### src/rtl/reaction_ms_timer.sv
// Reaction timer: random pre-stimulus delay, then a 4-digit BCD millisecond count until stop.
// Optional early-press detection is compiled in when RT_CHEAT_DETECT_EN is defined.
module reaction_ms_timer #(
    parameter int MIN_DELAY_MS = 1000,
    parameter int RAND_BITS    = 11
) (
    input  logic        clk,
    input  logic        reset,
    input  logic        tick,
    input  logic        start,
    input  logic        stop,
    output logic        led,
    output logic        busy,
    output logic [15:0] bcd,
    output logic        done,
    output logic        timeout,
    output logic        cheat
);

    localparam int CNT_W = $clog2(MIN_DELAY_MS + (1 << RAND_BITS));

    typedef enum logic [2:0] {
        S_IDLE,
        S_WAIT,
        S_RUN,
        S_DONE,
        S_CHEAT
    } state_t;

    state_t             r_state;
    state_t             w_state_nxt;
    logic [15:0]        r_lfsr;
    logic               w_lfsr_fb;
    logic [CNT_W-1:0]   r_dly;
    logic [CNT_W-1:0]   w_dly_nxt;
    logic [CNT_W-1:0]   w_dly_load;
    logic [15:0]        r_bcd;
    logic [15:0]        w_bcd_nxt;
    logic               r_done;
    logic               w_done_nxt;
    logic               r_tmo;
    logic               w_tmo_nxt;
    logic               r_cheat;
    logic               w_cheat_nxt;
    logic               r_led;
    logic               r_busy;

    // Decimal increment with ripple carry across the four digits; saturation is handled by the caller.
    function automatic logic [15:0] bcd_inc(input logic [15:0] v);
        logic [15:0] res;
        logic        carry;
        res   = v;
        carry = 1'b1;
        for (int i = 0; i < 4; i++) begin
            if (carry) begin
                if (res[4*i +: 4] == 4'd9) begin
                    res[4*i +: 4] = 4'd0;
                end else begin
                    res[4*i +: 4] = res[4*i +: 4] + 4'd1;
                    carry         = 1'b0;
                end
            end
        end
        return res;
    endfunction

    assign w_lfsr_fb  = r_lfsr[15] ^ r_lfsr[13] ^ r_lfsr[12] ^ r_lfsr[10];
    assign w_dly_load = CNT_W'(MIN_DELAY_MS) + CNT_W'(r_lfsr[RAND_BITS-1:0]);

    always_comb begin
        w_state_nxt = r_state;
        w_dly_nxt   = r_dly;
        w_bcd_nxt   = r_bcd;
        w_done_nxt  = r_done;
        w_tmo_nxt   = r_tmo;
        w_cheat_nxt = r_cheat;
        case (r_state)
            S_IDLE, S_DONE, S_CHEAT: begin
                if (start) begin
                    w_state_nxt = S_WAIT;
                    w_dly_nxt   = w_dly_load;
                    w_bcd_nxt   = 16'h0000;
                    w_done_nxt  = 1'b0;
                    w_tmo_nxt   = 1'b0;
                    w_cheat_nxt = 1'b0;
                end
            end
            S_WAIT: begin
`ifdef RT_CHEAT_DETECT_EN
                if (stop) begin
                    w_state_nxt = S_CHEAT;
                    w_cheat_nxt = 1'b1;
                    w_bcd_nxt   = 16'h9999;
                end else
`endif
                if (tick) begin
                    if (r_dly == CNT_W'(1)) begin
                        w_state_nxt = S_RUN;
                        w_bcd_nxt   = 16'h0000;
                    end else begin
                        w_dly_nxt = r_dly - CNT_W'(1);
                    end
                end
            end
            S_RUN: begin
                // A stop in the same cycle as a tick freezes the count before that tick lands.
                if (stop) begin
                    w_state_nxt = S_DONE;
                    w_done_nxt  = 1'b1;
                end else if (tick) begin
                    if (r_bcd == 16'h9999) begin
                        w_state_nxt = S_DONE;
                        w_done_nxt  = 1'b1;
                        w_tmo_nxt   = 1'b1;
                    end else begin
                        w_bcd_nxt = bcd_inc(r_bcd);
                    end
                end
            end
            default: w_state_nxt = S_IDLE;
        endcase
    end

    always_ff @(posedge clk) begin
        if (reset) begin
            r_state <= S_IDLE;
            r_lfsr  <= 16'hACE1;
            r_dly   <= '0;
            r_bcd   <= 16'h0000;
            r_done  <= 1'b0;
            r_tmo   <= 1'b0;
            r_cheat <= 1'b0;
            r_led   <= 1'b0;
            r_busy  <= 1'b0;
        end else begin
            r_state <= w_state_nxt;
            r_lfsr  <= {r_lfsr[14:0], w_lfsr_fb};
            r_dly   <= w_dly_nxt;
            r_bcd   <= w_bcd_nxt;
            r_done  <= w_done_nxt;
            r_tmo   <= w_tmo_nxt;
            r_cheat <= w_cheat_nxt;
            r_led   <= (w_state_nxt == S_RUN);
            r_busy  <= (w_state_nxt == S_WAIT) || (w_state_nxt == S_RUN);
        end
    end

    assign led     = r_led;
    assign busy    = r_busy;
    assign bcd     = r_bcd;
    assign done    = r_done;
    assign timeout = r_tmo;
    assign cheat   = r_cheat;

endmodule

### config.mk
export PLATFORM = asap7
export DESIGN_NAME = reaction_ms_timer
export DESIGN_NICKNAME = d
export VERILOG_FILES = /design/src/rtl/reaction_ms_timer.sv
export SDC_FILE = /design/constraint.sdc
export NUM_CORES = 1
export LEC_CHECK = 0
export BUFFER_PORTS_ARGS = -buffer_cell BUFx2_ASAP7_75t_R
export CORE_MARGIN = 1
export CORE_UTILIZATION = 25
export CORNER = TC
export DETAILED_ROUTE_END_ITERATION = 6
export HOLD_SLACK_MARGIN = 12.0
export PLACE_DENSITY = 0.42
export RECOVER_POWER = 100
export REMOVE_ABC_BUFFERS = 1
export SYNTH_ARGS = -nofsm -noshare
export SYNTH_HDL_FRONTEND = slang
export SYNTH_SLANG_ARGS = --single-unit
export TNS_END_PERCENT = 50
### constraint.sdc
# times in ps, capacitances in fF
create_clock -name clk -period 446 [get_ports clk]
set_input_delay 22.3 -clock clk [delete_from_list [all_inputs] [get_ports clk]]
set_output_delay 22.3 -clock clk [all_outputs]
set_load 2 [all_outputs]
==> summary.txt, run 1 <==
Critical path
  – CP startpoint: r_state[1]
  – Crit path capture type: flop
  – Number of cells on the worst reg-to-reg path: 6
  – Setup crit end: bcd[1]
  – Reg2reg end: bcd[1]
  – Crit Path Max Fanout: 16
  – Kind of critical path: reg2reg
  – R2R Setup Slk: between 80 and 90 ps
  – Reg2reg start: r_state[1]
  – Critical path arrival: just over 400 ps
  – Critical path data required time: between 400 and 500 ps
  – Critical Path Start Type: flop

STA
  – Final setup viols: 0
  – TNS Setup: 0 ps
  – Actual slew at the worst max-slew pin: 123.8 ps
  – WHS: about 19 ps
  – RSZ-0062 raised after global routing: no
  – Max-slew violations: 0
  – Fmax: roughly 2700 MHz
  – Min cycle time layout: ~360 ps
  – Slew headroom: about three fifths
  – Final period util: approximately 82%
  – Final Hold Viols: 0
  – Skew final: around 5.1 ps

Drt
  – M4 WL: 44 um
  – Total vias in the final route: roughly 2900
  – WL/cell: roughly 1.9 um
  – Initial DRC count: 80
  – M2 Wirelength: about 350 um
  – Drt pass-1 iters: 4
  – Vias/cell: 6.672
  – M3 routed WL: around 400 um
  – DRC Markers: 0
  – Final wirelength: 821 um
  – Routed Antenna Nets: 0

Clocking
  – TritonCTS clock tree: done
  – Worst skew pair latency: 62 ps
  – # resized after CTS: 0
  – CTS Buffer Depth: 2
  – TritonCTS Buffers: 5
  – Worst-path clk slew: between 30 and 40 ps
  – H-tree level count: 2
  – Post-CTS Setup Repair Bufs: 0
  – CTS Hold Buffers Added: 6
  – Clock sink total: 51
  – CTS root buf: BUFx4

Min path
  – Worst min path class: in2reg
  – Hold path startpoint: reset

Floorplan
  – Die Ht: 14.90 um
  – Initial Util: between 20% and 30%
  – Io pins: 26
  – Die Width: between 10 and 15 um
  – Die footprint: ~220 um^2
  – Row cnt: between 40 and 50
  – Core Area: ~160 um^2

Placement
  – Port Buf Inserts: 24
  – RD Place Congestion: about 0.55
  – HPWL after DPL: between 500 and 600 um

Power and ir drop
  – P_leak: around 37 nW
  – Worst vdd ir: ~1.6 mV
  – Pwr/cell area: 6851 nW/um^2

Finish
  – Syn-to-layout area delta: 10.68%
  – Fin nets: 349
  – Layout fillers: roughly 770
  – Final Util: 28.25%
  – # diodes: 0
  – Register Area: 14.87 um^2
  – Most frequent cells in the layout: DFFHQNx1, INVx1, BUFx2
  – Multi-input logic area: ~23 um^2
  – Most common cell after layout, fill and taps aside: DFFHQNx1
  – Share of cells above drive strength 1: approximately 28%

Synthesis
  – Sequential element share of the synthesized area: a little over a third
  – Synth Cell Area: 41.63 um^2
  – Yosys reg bits: between 50 and 60
  – Dominant synthesized flop cell: DFFHQNx1
  – Async S/R FF share, synth: 0%
  – Mean Syn Cell Area: roughly 0.13 um^2
  – Synth warn: 1
  – Mapped Cells: approximately 320
  – Synth unique cells: 42

Global route
  – Remaining global-route overflow: 0
  – All-Layer GR Usage: around 4.6%
  – Largest net degree at the start of global routing: 32
  – Global-route wire length before repair: ~1.3 mm
  – Vias in the first global route: 2736

Run status
  – Status: complete, no violations

Job
  – Max-Cap Viols: 0
-- cell families after synthesis --
logic type,synth area share [%]
xor+xnor,3.853
buf+inv,8.862
simple gates,26.83
compound gates,24.62
flops,35.73
other cells,0.1051
-- through the flow --
stage               setup WS, ps  power (mW)  cell area [um^2]  cells
global placement           95.04      0.2275             44.59    425
floorplan                  95.01      0.2144             39.66    302
finish                     81.44      0.3157             46.07    439
detailed placement         89.26      0.2270             44.59    425
global route               68.37      0.3271             46.07    439
CTS                        90.93      0.3200             46.36    439
-- sequential cells by signal, summed over array words and instances, names as in the netlist --
register and flops:
busy 1, timeout 1, done 1, bcd 16, led 1, r_state 3, r_lfsr 16, r_dly 12
-- metal layers --
| layer | track usage [%] | vias to the layer above | part of all wire, % |
|---|---|---|---|
| M3 | 9.163 | 110 | 49 |
| M5 | 1.192 | 0 | 1.9 |
| M1 | - | 1195 | - |
| M2 | 10.16 | 1604 | 43 |
| M7 | 0 | - | 0 |
| M4 | 1.622 | 20 | 5.4 |
| M6 | 0 | 0 | 0 |
-- cells in the mapped netlist, types with 6 or more instances --
cell | count | area (um^2)
OA21x2 | 9 | 0.9185
OA211x2 | 10 | 1.166
NOR2x1 | 20 | 1.750
INVx1 | 35 | 1.531
DFFHQNx1 | 51 | 14.87
OR3x1 | 12 | 1.050
AND2x2 | 12 | 1.050
AND3x1 | 15 | 1.312
AO21x1 | 21 | 1.837
BUFx2 | 9 | 0.6561
AND4x1 | 9 | 0.9185
NAND2x1 | 16 | 1.400
BUFx6f | 6 | 0.8748
OAI21x1 | 10 | 1.166
XOR2x2 | 6 | 0.9623
AOI211x1 | 6 | 1.050
AOI21x1 | 10 | 1.166
OR4x1 | 7 | 0.7144
AO32x1 | 8 | 0.9331
-- where the power goes --
group	total (mW)	switching [mW]	internal, mW
Sequential	0.154	0.00854	0.145
Combinational	0.0675	0.0370	0.0305
Clock	0.0946	0.0492	0.0454
-- how the worst min path moves through the flow --
stage                  to  depth (start not counted)
6_report        r_dly[10]                          3
5_1_grt         r_dly[10]                          3
4_1_cts         r_dly[10]                          3
3_5_place_dp   r_lfsr[15]                          1
3_3_place_gp   r_lfsr[15]                          1
2_1_floorplan      bcd[6]                          1
-- worst max-delay path: stages, from the launching register on --
cell and delay, ps:
DFFHQNx1 75, INVx1 30, AND3x1 77, AND5x1 68, OR3x1 44, OR3x1 31, AND3x1 26
-- final cells by class --
| cell class | instances | area share (%) |
|---|---|---|
| Clock inverter | 2 | 0.8544 |
| Timing Repair Buffer | 35 | 5.570 |
| Sequential cell | 51 | 32.28 |
| Tie cell | 1 | 0.09494 |
| Multi-Input combinational cell | 212 | 49.49 |
| Tap cell | 94 | 5.949 |
| Clock buffer | 6 | 2.057 |
| Inverter | 38 | 3.703 |
Note: power is estimated with default switching activity, not from simulation.
==> run 2, diff against run 1 <==
--- a/config.mk
+++ b/config.mk
@@ -11,7 +11,7 @@
 export CORNER = TC
 export DETAILED_ROUTE_END_ITERATION = 6
 export HOLD_SLACK_MARGIN = 12.0
-export PLACE_DENSITY = 0.42
+export PLACE_DENSITY = 0.43
 export RECOVER_POWER = 100
 export REMOVE_ABC_BUFFERS = 1
 export SYNTH_ARGS = -nofsm -noshare
==> constraint.sdc (replaced) <==
# times in ps, capacitances in fF
create_clock -name clk -period 330 [get_ports clk]
set_input_delay 16.5 -clock clk [delete_from_list [all_inputs] [get_ports clk]]
set_output_delay 16.5 -clock clk [all_outputs]
set_load 2 [all_outputs]
==> summary.txt, run 2 (synthesis results as in run 1) <==
Run status
  – Status: complete, no violations

Finish
  – Syn-to-layout area delta: 16.25%
  – # diodes: 0 (unchanged)
  – Layout fillers: 768 (-0.13%)
  – Most common cell after layout, fill and taps aside: DFFHQNx1
  – Final Util: 29.67% (+1.4 points)
  – Finished Cell Area: 48.39 um^2 (+5.0%)
  – Most frequent cells in the layout: DFFHQNx1, INVx1, BUFx2
  – Final Non-Filler Cells: 468 (+6.6%)
  – Fin nets: 378 (+8.3%)
  – Share of cells above drive strength 1: 35.29% (+6.9 points)

Drt
  – DRC Markers: 0 (unchanged)
  – Vias/cell: 6.521 (-2.3%)
  – WL/cell: 1.833 um (-2.0%)
  – M2 Wirelength: 397 um (+12%)
  – Drt pass-1 iters: 3 (-1)
  – M3 routed WL: 401 um (-1.2%)
  – Total vias in the final route: 3052 (+4.2%)
  – Final wirelength: 858 um (+4.5%)
  – M4 WL: 41 um (-6.8%)
  – Initial DRC count: 87 (+8.8%)
  – Routed Antenna Nets: 0 (unchanged)

Critical path
  – CP top delay family: simple AND/OR/NAND/NOR gates
  – Crit path capture type: flop
  – Setup crit end: bcd[7]
  – CP startpoint: r_state[0]
  – Max stage delay on crit path: 80 ps (+3 ps)
  – Reg2reg start: r_state[0]
  – Kind of critical path: reg2reg
  – Critical Path Start Type: flop
  – WP depth: 7 (+1)
  – Crit Path Max Fanout: 8 (-8)
  – Slowest cell on crit path: DFFHQNx2
  – Crit path cell chain: AND2x4 > AO32x1 > AO221x1 > OR4x2 > BUFx3 > OR3x1 > AOI211x1
  – Reg2reg end: bcd[7]
  – WP buf/inv: 1 (unchanged)
  – Critical path arrival: 366 ps (-49 ps)
  – R2R Setup Slk: 12 ps (-70 ps)
  – Number of cells on the worst reg-to-reg path: 7 (+1)
  – Critical path data required time: 378 ps (-119 ps)

Min path
  – Worst min path class: in2reg

STA
  – WHS: 15.96 ps (-2.771 ps)
  – Min cycle time layout: 318.1 ps (-46.47 ps)
  – Skew final: 4.461 ps (-0.6538 ps)
  – Final setup viols: 0 (unchanged)
  – RSZ-0062 raised after global routing: no
  – Fmax: 3144 MHz (+15%)
  – TNS Setup: 0 ps (unchanged)
  – Slew headroom: 67.77% (+6.4 points)
  – Final period util: 96.39% (+15 points)
  – Max-slew violations: 0 (unchanged)
  – Final Hold Viols: 0 (unchanged)
  – Setup ws final: 11.92 ps (-69.53 ps)
  – Actual slew at the worst max-slew pin: 103.1 ps (-20.61 ps)

Clocking
  – TritonCTS clock tree: done
  – Worst-path clk slew: 27 ps (-5 ps)
  – Clock sink total: 51 (unchanged)
  – CTS Buffer Depth: 2 (unchanged)
  – Post-CTS Setup Repair Bufs: 0 (unchanged)
  – Worst skew pair latency: 61 ps (about the same)
  – TritonCTS Buffers: 5 (unchanged)
  – CTS root buf: BUFx4
  – H-tree level count: 2 (unchanged)

Power and ir drop
  – P_leak: 41.85 nW (+12%)
  – Worst vdd ir: 2.411 mV (+48%)
  – Tot Pwr: 0.4186 mW (+33%)
  – Pwr/cell area: 8651 nW/um^2 (+26%)

Placement
  – RD Place Congestion: 0.5575 (+2.0%)
  – Pre-CTS setup slack: 10.27 ps (-78.99 ps)
  – Placed cells: 453 (+6.6%)
  – Cell Area, Placed: 47.09 um^2 (+5.6%)
  – Port Buf Inserts: 24 (unchanged)
  – HPWL after DPL: 630.8 um (+5.8%)

Job
  – Max-Cap Viols: 0 (unchanged)

Floorplan
  – Core Area: 163.1 um^2 (unchanged)
  – Row cnt: 47 (unchanged)
  – Io pins: 26 (unchanged)
  – Initial Util: 25.52% (unchanged)
  – Die Width: 14.90 um (unchanged)
  – Die footprint: 222.1 um^2 (unchanged)
  – Die Ht: 14.90 um (unchanged)

Global route
  – Vias in the first global route: 2821 (+3.1%)
  – Global-route wire length before repair: 1.390 mm (+5.3%)
  – Largest net degree at the start of global routing: 19 (-41%)
  – All-Layer GR Usage: 4.820% (+0.26 points)
  – Remaining global-route overflow: 0 (unchanged)
==> run 2: changes by cell type in the layout (fill, tap and decap cells not counted), sizes merged <==
cell	delta
CKINVDC	-1
BUF	+30
==> run 2: how the worst min path moves through the flow <==
| stage | from | to | slack [ps] | cells past startpoint |
|---|---|---|---|---|
| 2_1_floorplan | reset | bcd[6] | 11 | 1 |
| 3_3_place_gp | r_lfsr[14] | r_lfsr[15] | 46 | 1 |
| 3_5_place_dp | r_lfsr[14] | r_lfsr[15] | 47 | 1 |
| 4_1_cts | tick | r_state[0] | 16 | 4 |
| 5_1_grt | tick | r_state[0] | 14 | 4 |
| 6_report | tick | r_state[0] | 16 | 4 |
==> run 2: layout make-up <==
| class | count | area [um^2] | share of cell area (%) |
|---|---|---|---|
| sequential | 51 | 14.89 | 30.76 |
| tie | 1 | 0.04374 | 0.09039 |
| timing repair buffer | 64 | 5.088 | 10.52 |
| clock buffer | 7 | 0.8311 | 1.717 |
| tap | 94 | 2.741 | 5.664 |
| clock inverter | 1 | 0.07290 | 0.1506 |
| multi-input combinational | 212 | 23.02 | 47.57 |
| inverter | 38 | 1.706 | 3.525 |
==> run 2: worst reg2reg max path, stage delays in order (launching register included) <==
cell and delay [ps]:
DFFHQNx2 80, AND2x4 31, AO32x1 40, AO221x1 39, OR4x2 46, BUFx3 25
OR3x1 31, AOI211x1 15
==> run 2: per-layer routing <==
layer  global-route usage (%)  part of all wire [%]  up-vias
M1                          -                     -     1253
M2                      11.59                    46     1665
M3                      9.150                    47      115
M4                      1.322                   4.8       19
M5                      1.376                   2.1        0
M6                          0                     0        0
M7                          0                     0        -
==> run 2: timing repair <==
item / CTS / global route
resized for setup: 0 / 1
hold buffers: 7 / 0
endpoints found under the setup margin: 0 / 1
endpoints found under the hold margin: 10 / 0
==> run 2: power by group <==
group | switching [mW] | internal, mW
Combinational | 0.0551 | 0.0504
Clock | 0.0610 | 0.0471
Sequential | 0.00882 | 0.196
Total | 0.125 | 0.294
==> run 3, diff against run 2 <==
--- a/config.mk
+++ b/config.mk
@@ -7,11 +7,11 @@
 export LEC_CHECK = 0
 export BUFFER_PORTS_ARGS = -buffer_cell BUFx2_ASAP7_75t_R
 export CORE_MARGIN = 1
-export CORE_UTILIZATION = 25
+export CORE_UTILIZATION = 50
 export CORNER = TC
 export DETAILED_ROUTE_END_ITERATION = 6
 export HOLD_SLACK_MARGIN = 12.0
-export PLACE_DENSITY = 0.43
+export PLACE_DENSITY = 0.73
 export RECOVER_POWER = 100
 export REMOVE_ABC_BUFFERS = 1
 export SYNTH_ARGS = -nofsm -noshare
==> summary.txt, run 3 (synthesis results as in run 1) <==
Drt
  – Final wirelength: 772 um (-10%)
  – Initial DRC count: 106 (+22%)
  – Vias/cell: 7.002 (+7.4%)
  – WL/cell: 1.747 um (-4.7%)
  – DRC Markers: 0 (unchanged)
  – Routed Antenna Nets: 0 (unchanged)
  – Total vias in the final route: 3095 (+1.4%)
  – Drt pass-1 iters: 4 (+1)

Floorplan
  – Die Ht: 11.12 um (-25%)
  – Die Width: 11.12 um (-25%)
  – Core Area: 80.83 um^2 (-50%)
  – Io pins: 26 (unchanged)
  – Initial Util: 51.50% (+26 points)
  – Die footprint: 123.7 um^2 (-44%)
  – Row cnt: 33 (-30%)

Finish
  – Syn-to-layout area delta: 13.66%
  – # diodes: 0 (unchanged)
  – Register Area: 14.89 um^2 (unchanged)
  – Layout fillers: 453 (-41%)
  – Most frequent cells in the layout: BUFx2, DFFHQNx1, INVx1
  – Multi-input logic area: 23.01 um^2 (about the same)
  – Fin nets: 380 (+0.53%)
  – Most common cell after layout, fill and taps aside: BUFx2
  – Share of cells above drive strength 1: 35.37% (+0.078 points)
  – Final Util: 58.53% (+29 points)

Placement
  – Pre-CTS setup slack: 12.54 ps (+2.268 ps)
  – RD Place Congestion: 0.5588 (+0.23%)
  – HPWL after DPL: 561.3 um (-11%)
  – Port Buf Inserts: 24 (unchanged)

Global route
  – Remaining global-route overflow: 0 (unchanged)
  – Global-route wire length before repair: 1.284 mm (-7.6%)
  – Vias in the first global route: 2913 (+3.3%)
  – Largest net degree at the start of global routing: 24 (+5)
  – All-Layer GR Usage: 7.748% (+2.9 points)

STA
  – Skew final: 6.996 ps (+2.535 ps)
  – TNS Setup: 0 ps (unchanged)
  – Max-slew violations: 0 (unchanged)
  – Setup ws final: 6.944 ps (-4.971 ps)
  – WHS: 13.30 ps (-2.662 ps)
  – Final period util: 97.90% (+1.5 points)
  – Min cycle time layout: 323.1 ps (+4.971 ps)
  – Final setup viols: 0 (unchanged)
  – Fmax: 3095 MHz (-1.5%)
  – Slew headroom: 55.31% (-12 points)
  – Final Hold Viols: 0 (unchanged)
  – Actual slew at the worst max-slew pin: 143.0 ps (+39.85 ps)

Critical path
  – Critical path data required time: 381 ps (+3 ps)
  – WP depth: 7 (unchanged)
  – Crit path capture type: flop
  – Slowest cell on crit path: DFFHQNx1
  – Crit Path Max Fanout: 9 (+1)
  – CP top delay family: simple AND/OR/NAND/NOR gates
  – R2R Setup Slk: 7 ps (-5 ps)
  – Number of cells on the worst reg-to-reg path: 7 (unchanged)
  – Critical Path Start Type: flop
  – Kind of critical path: reg2reg
  – WP buf/inv: 1 (unchanged)
  – Critical path arrival: 374 ps (+8 ps)
  – Crit path cell chain: AND4x2 > AND5x1 > NOR2x1 > AO22x1 > BUFx2 > AO21x1 > AOI21x1
  – Max stage delay on crit path: 66 ps (-14 ps)

Clocking
  – CTS Buffer Depth: 2 (unchanged)
  – H-tree level count: 2 (unchanged)
  – Worst skew pair latency: 60 ps (about the same)
  – TritonCTS clock tree: done
  – TritonCTS Buffers: 5 (unchanged)
  – Clock sink total: 51 (unchanged)
  – CTS root buf: BUFx2
  – Worst-path clk slew: 51 ps (+24 ps)

Power and ir drop
  – Sw Ratio: 32.51% (+2.7 points)
  – Sequential share of power: 52.3% (+3.3 points)
  – Gate power share: 26.0% (+0.8 points)
  – P_leak: 41.01 nW (-2.0%)
  – Sw Pwr: 0.1279 mW (+2.3%)
  – Clock power share: 21.7% (-4.1 points)
  – Tot Pwr: 0.3933 mW (-6.0%)
  – Pint: 0.2654 mW (-9.6%)
  – Pwr/cell area: 8314 nW/um^2 (-3.9%)
  – Worst vdd ir: 3.075 mV (+28%)

Min path
  – Hold Path Stages: 4 (unchanged)
  – Worst min path class: in2reg

Job
  – Max-Cap Viols: 0 (unchanged)

Run status
  – Status: complete, no violations
run 3: cell types whose count changed in the layout (fill, tap and decap cells not counted):
cell / delta
OR3x1: +1
BUFx10: -1
OR3x2: -1
BUFx2: +17
INVx6: +1
BUFx4: -5
BUFx3: -10
BUFx4f: -1
INVx5: +1
run 3: repair_timing:
action                     in CTS  in global routing
setup buffers                   0                  4
cloned                          0                  0
hold buffers                   10                  0
resized for setup               1                  1
hold endpoints to repair       11                  0
setup endpoints to repair       1                  3
run 3: power groups by stage:
stage / Sequential [mW] / Combinational, mW / Clock [mW]
global route: 0.206 / 0.107 / 0.0916
floorplan: 0.214 / 0.0758 / 0
CTS: 0.206 / 0.101 / 0.0869
global placement: 0.214 / 0.0982 / 0
detailed placement: 0.214 / 0.0991 / 0
finish: 0.206 / 0.102 / 0.0855
run 3: tightest hold or removal path, delay by kind of cell:
family / cells / cell delay, ps
buffers and inverters: 2 / 35
and+or+nand+nor: 2 / 45
run 3: worst paths after layout:
kind,from,end
max reg2reg,r_dly[7],r_dly[5]
min,stop,done
min reg2reg,r_lfsr[14],r_lfsr[15]
max,r_dly[7],r_dly[5]
run 3: stage by stage:
step / cell area, um^2 / std cells
final: 47.31 / 442
after global routing: 47.31 / 442
after CTS: 47.18 / 438
after detailed placement: 45.78 / 420
after global placement: 45.78 / 420
after floorplan: 39.66 / 302
run 3: area by class of cell:
class,instances,area share (%)
multi-input cells,212,48.63
flip-flops and latches,51,31.46
tie cells,1,0.09245
well taps,66,4.068
inverters,38,3.606
repair buffers,66,10.76
clock buffers,5,0.7704
clock inverters,3,0.6163
run 3: metal layers:
| metal | wire length, um | global-route usage, % |
|---|---|---|
| M7 | 0 | 0 |
| M6 | 0 | 0 |
| M5 | 17 | 1.628 |
| M4 | 57 | 1.829 |
| M3 | 385 | 15.88 |
| M2 | 311 | 18.06 |
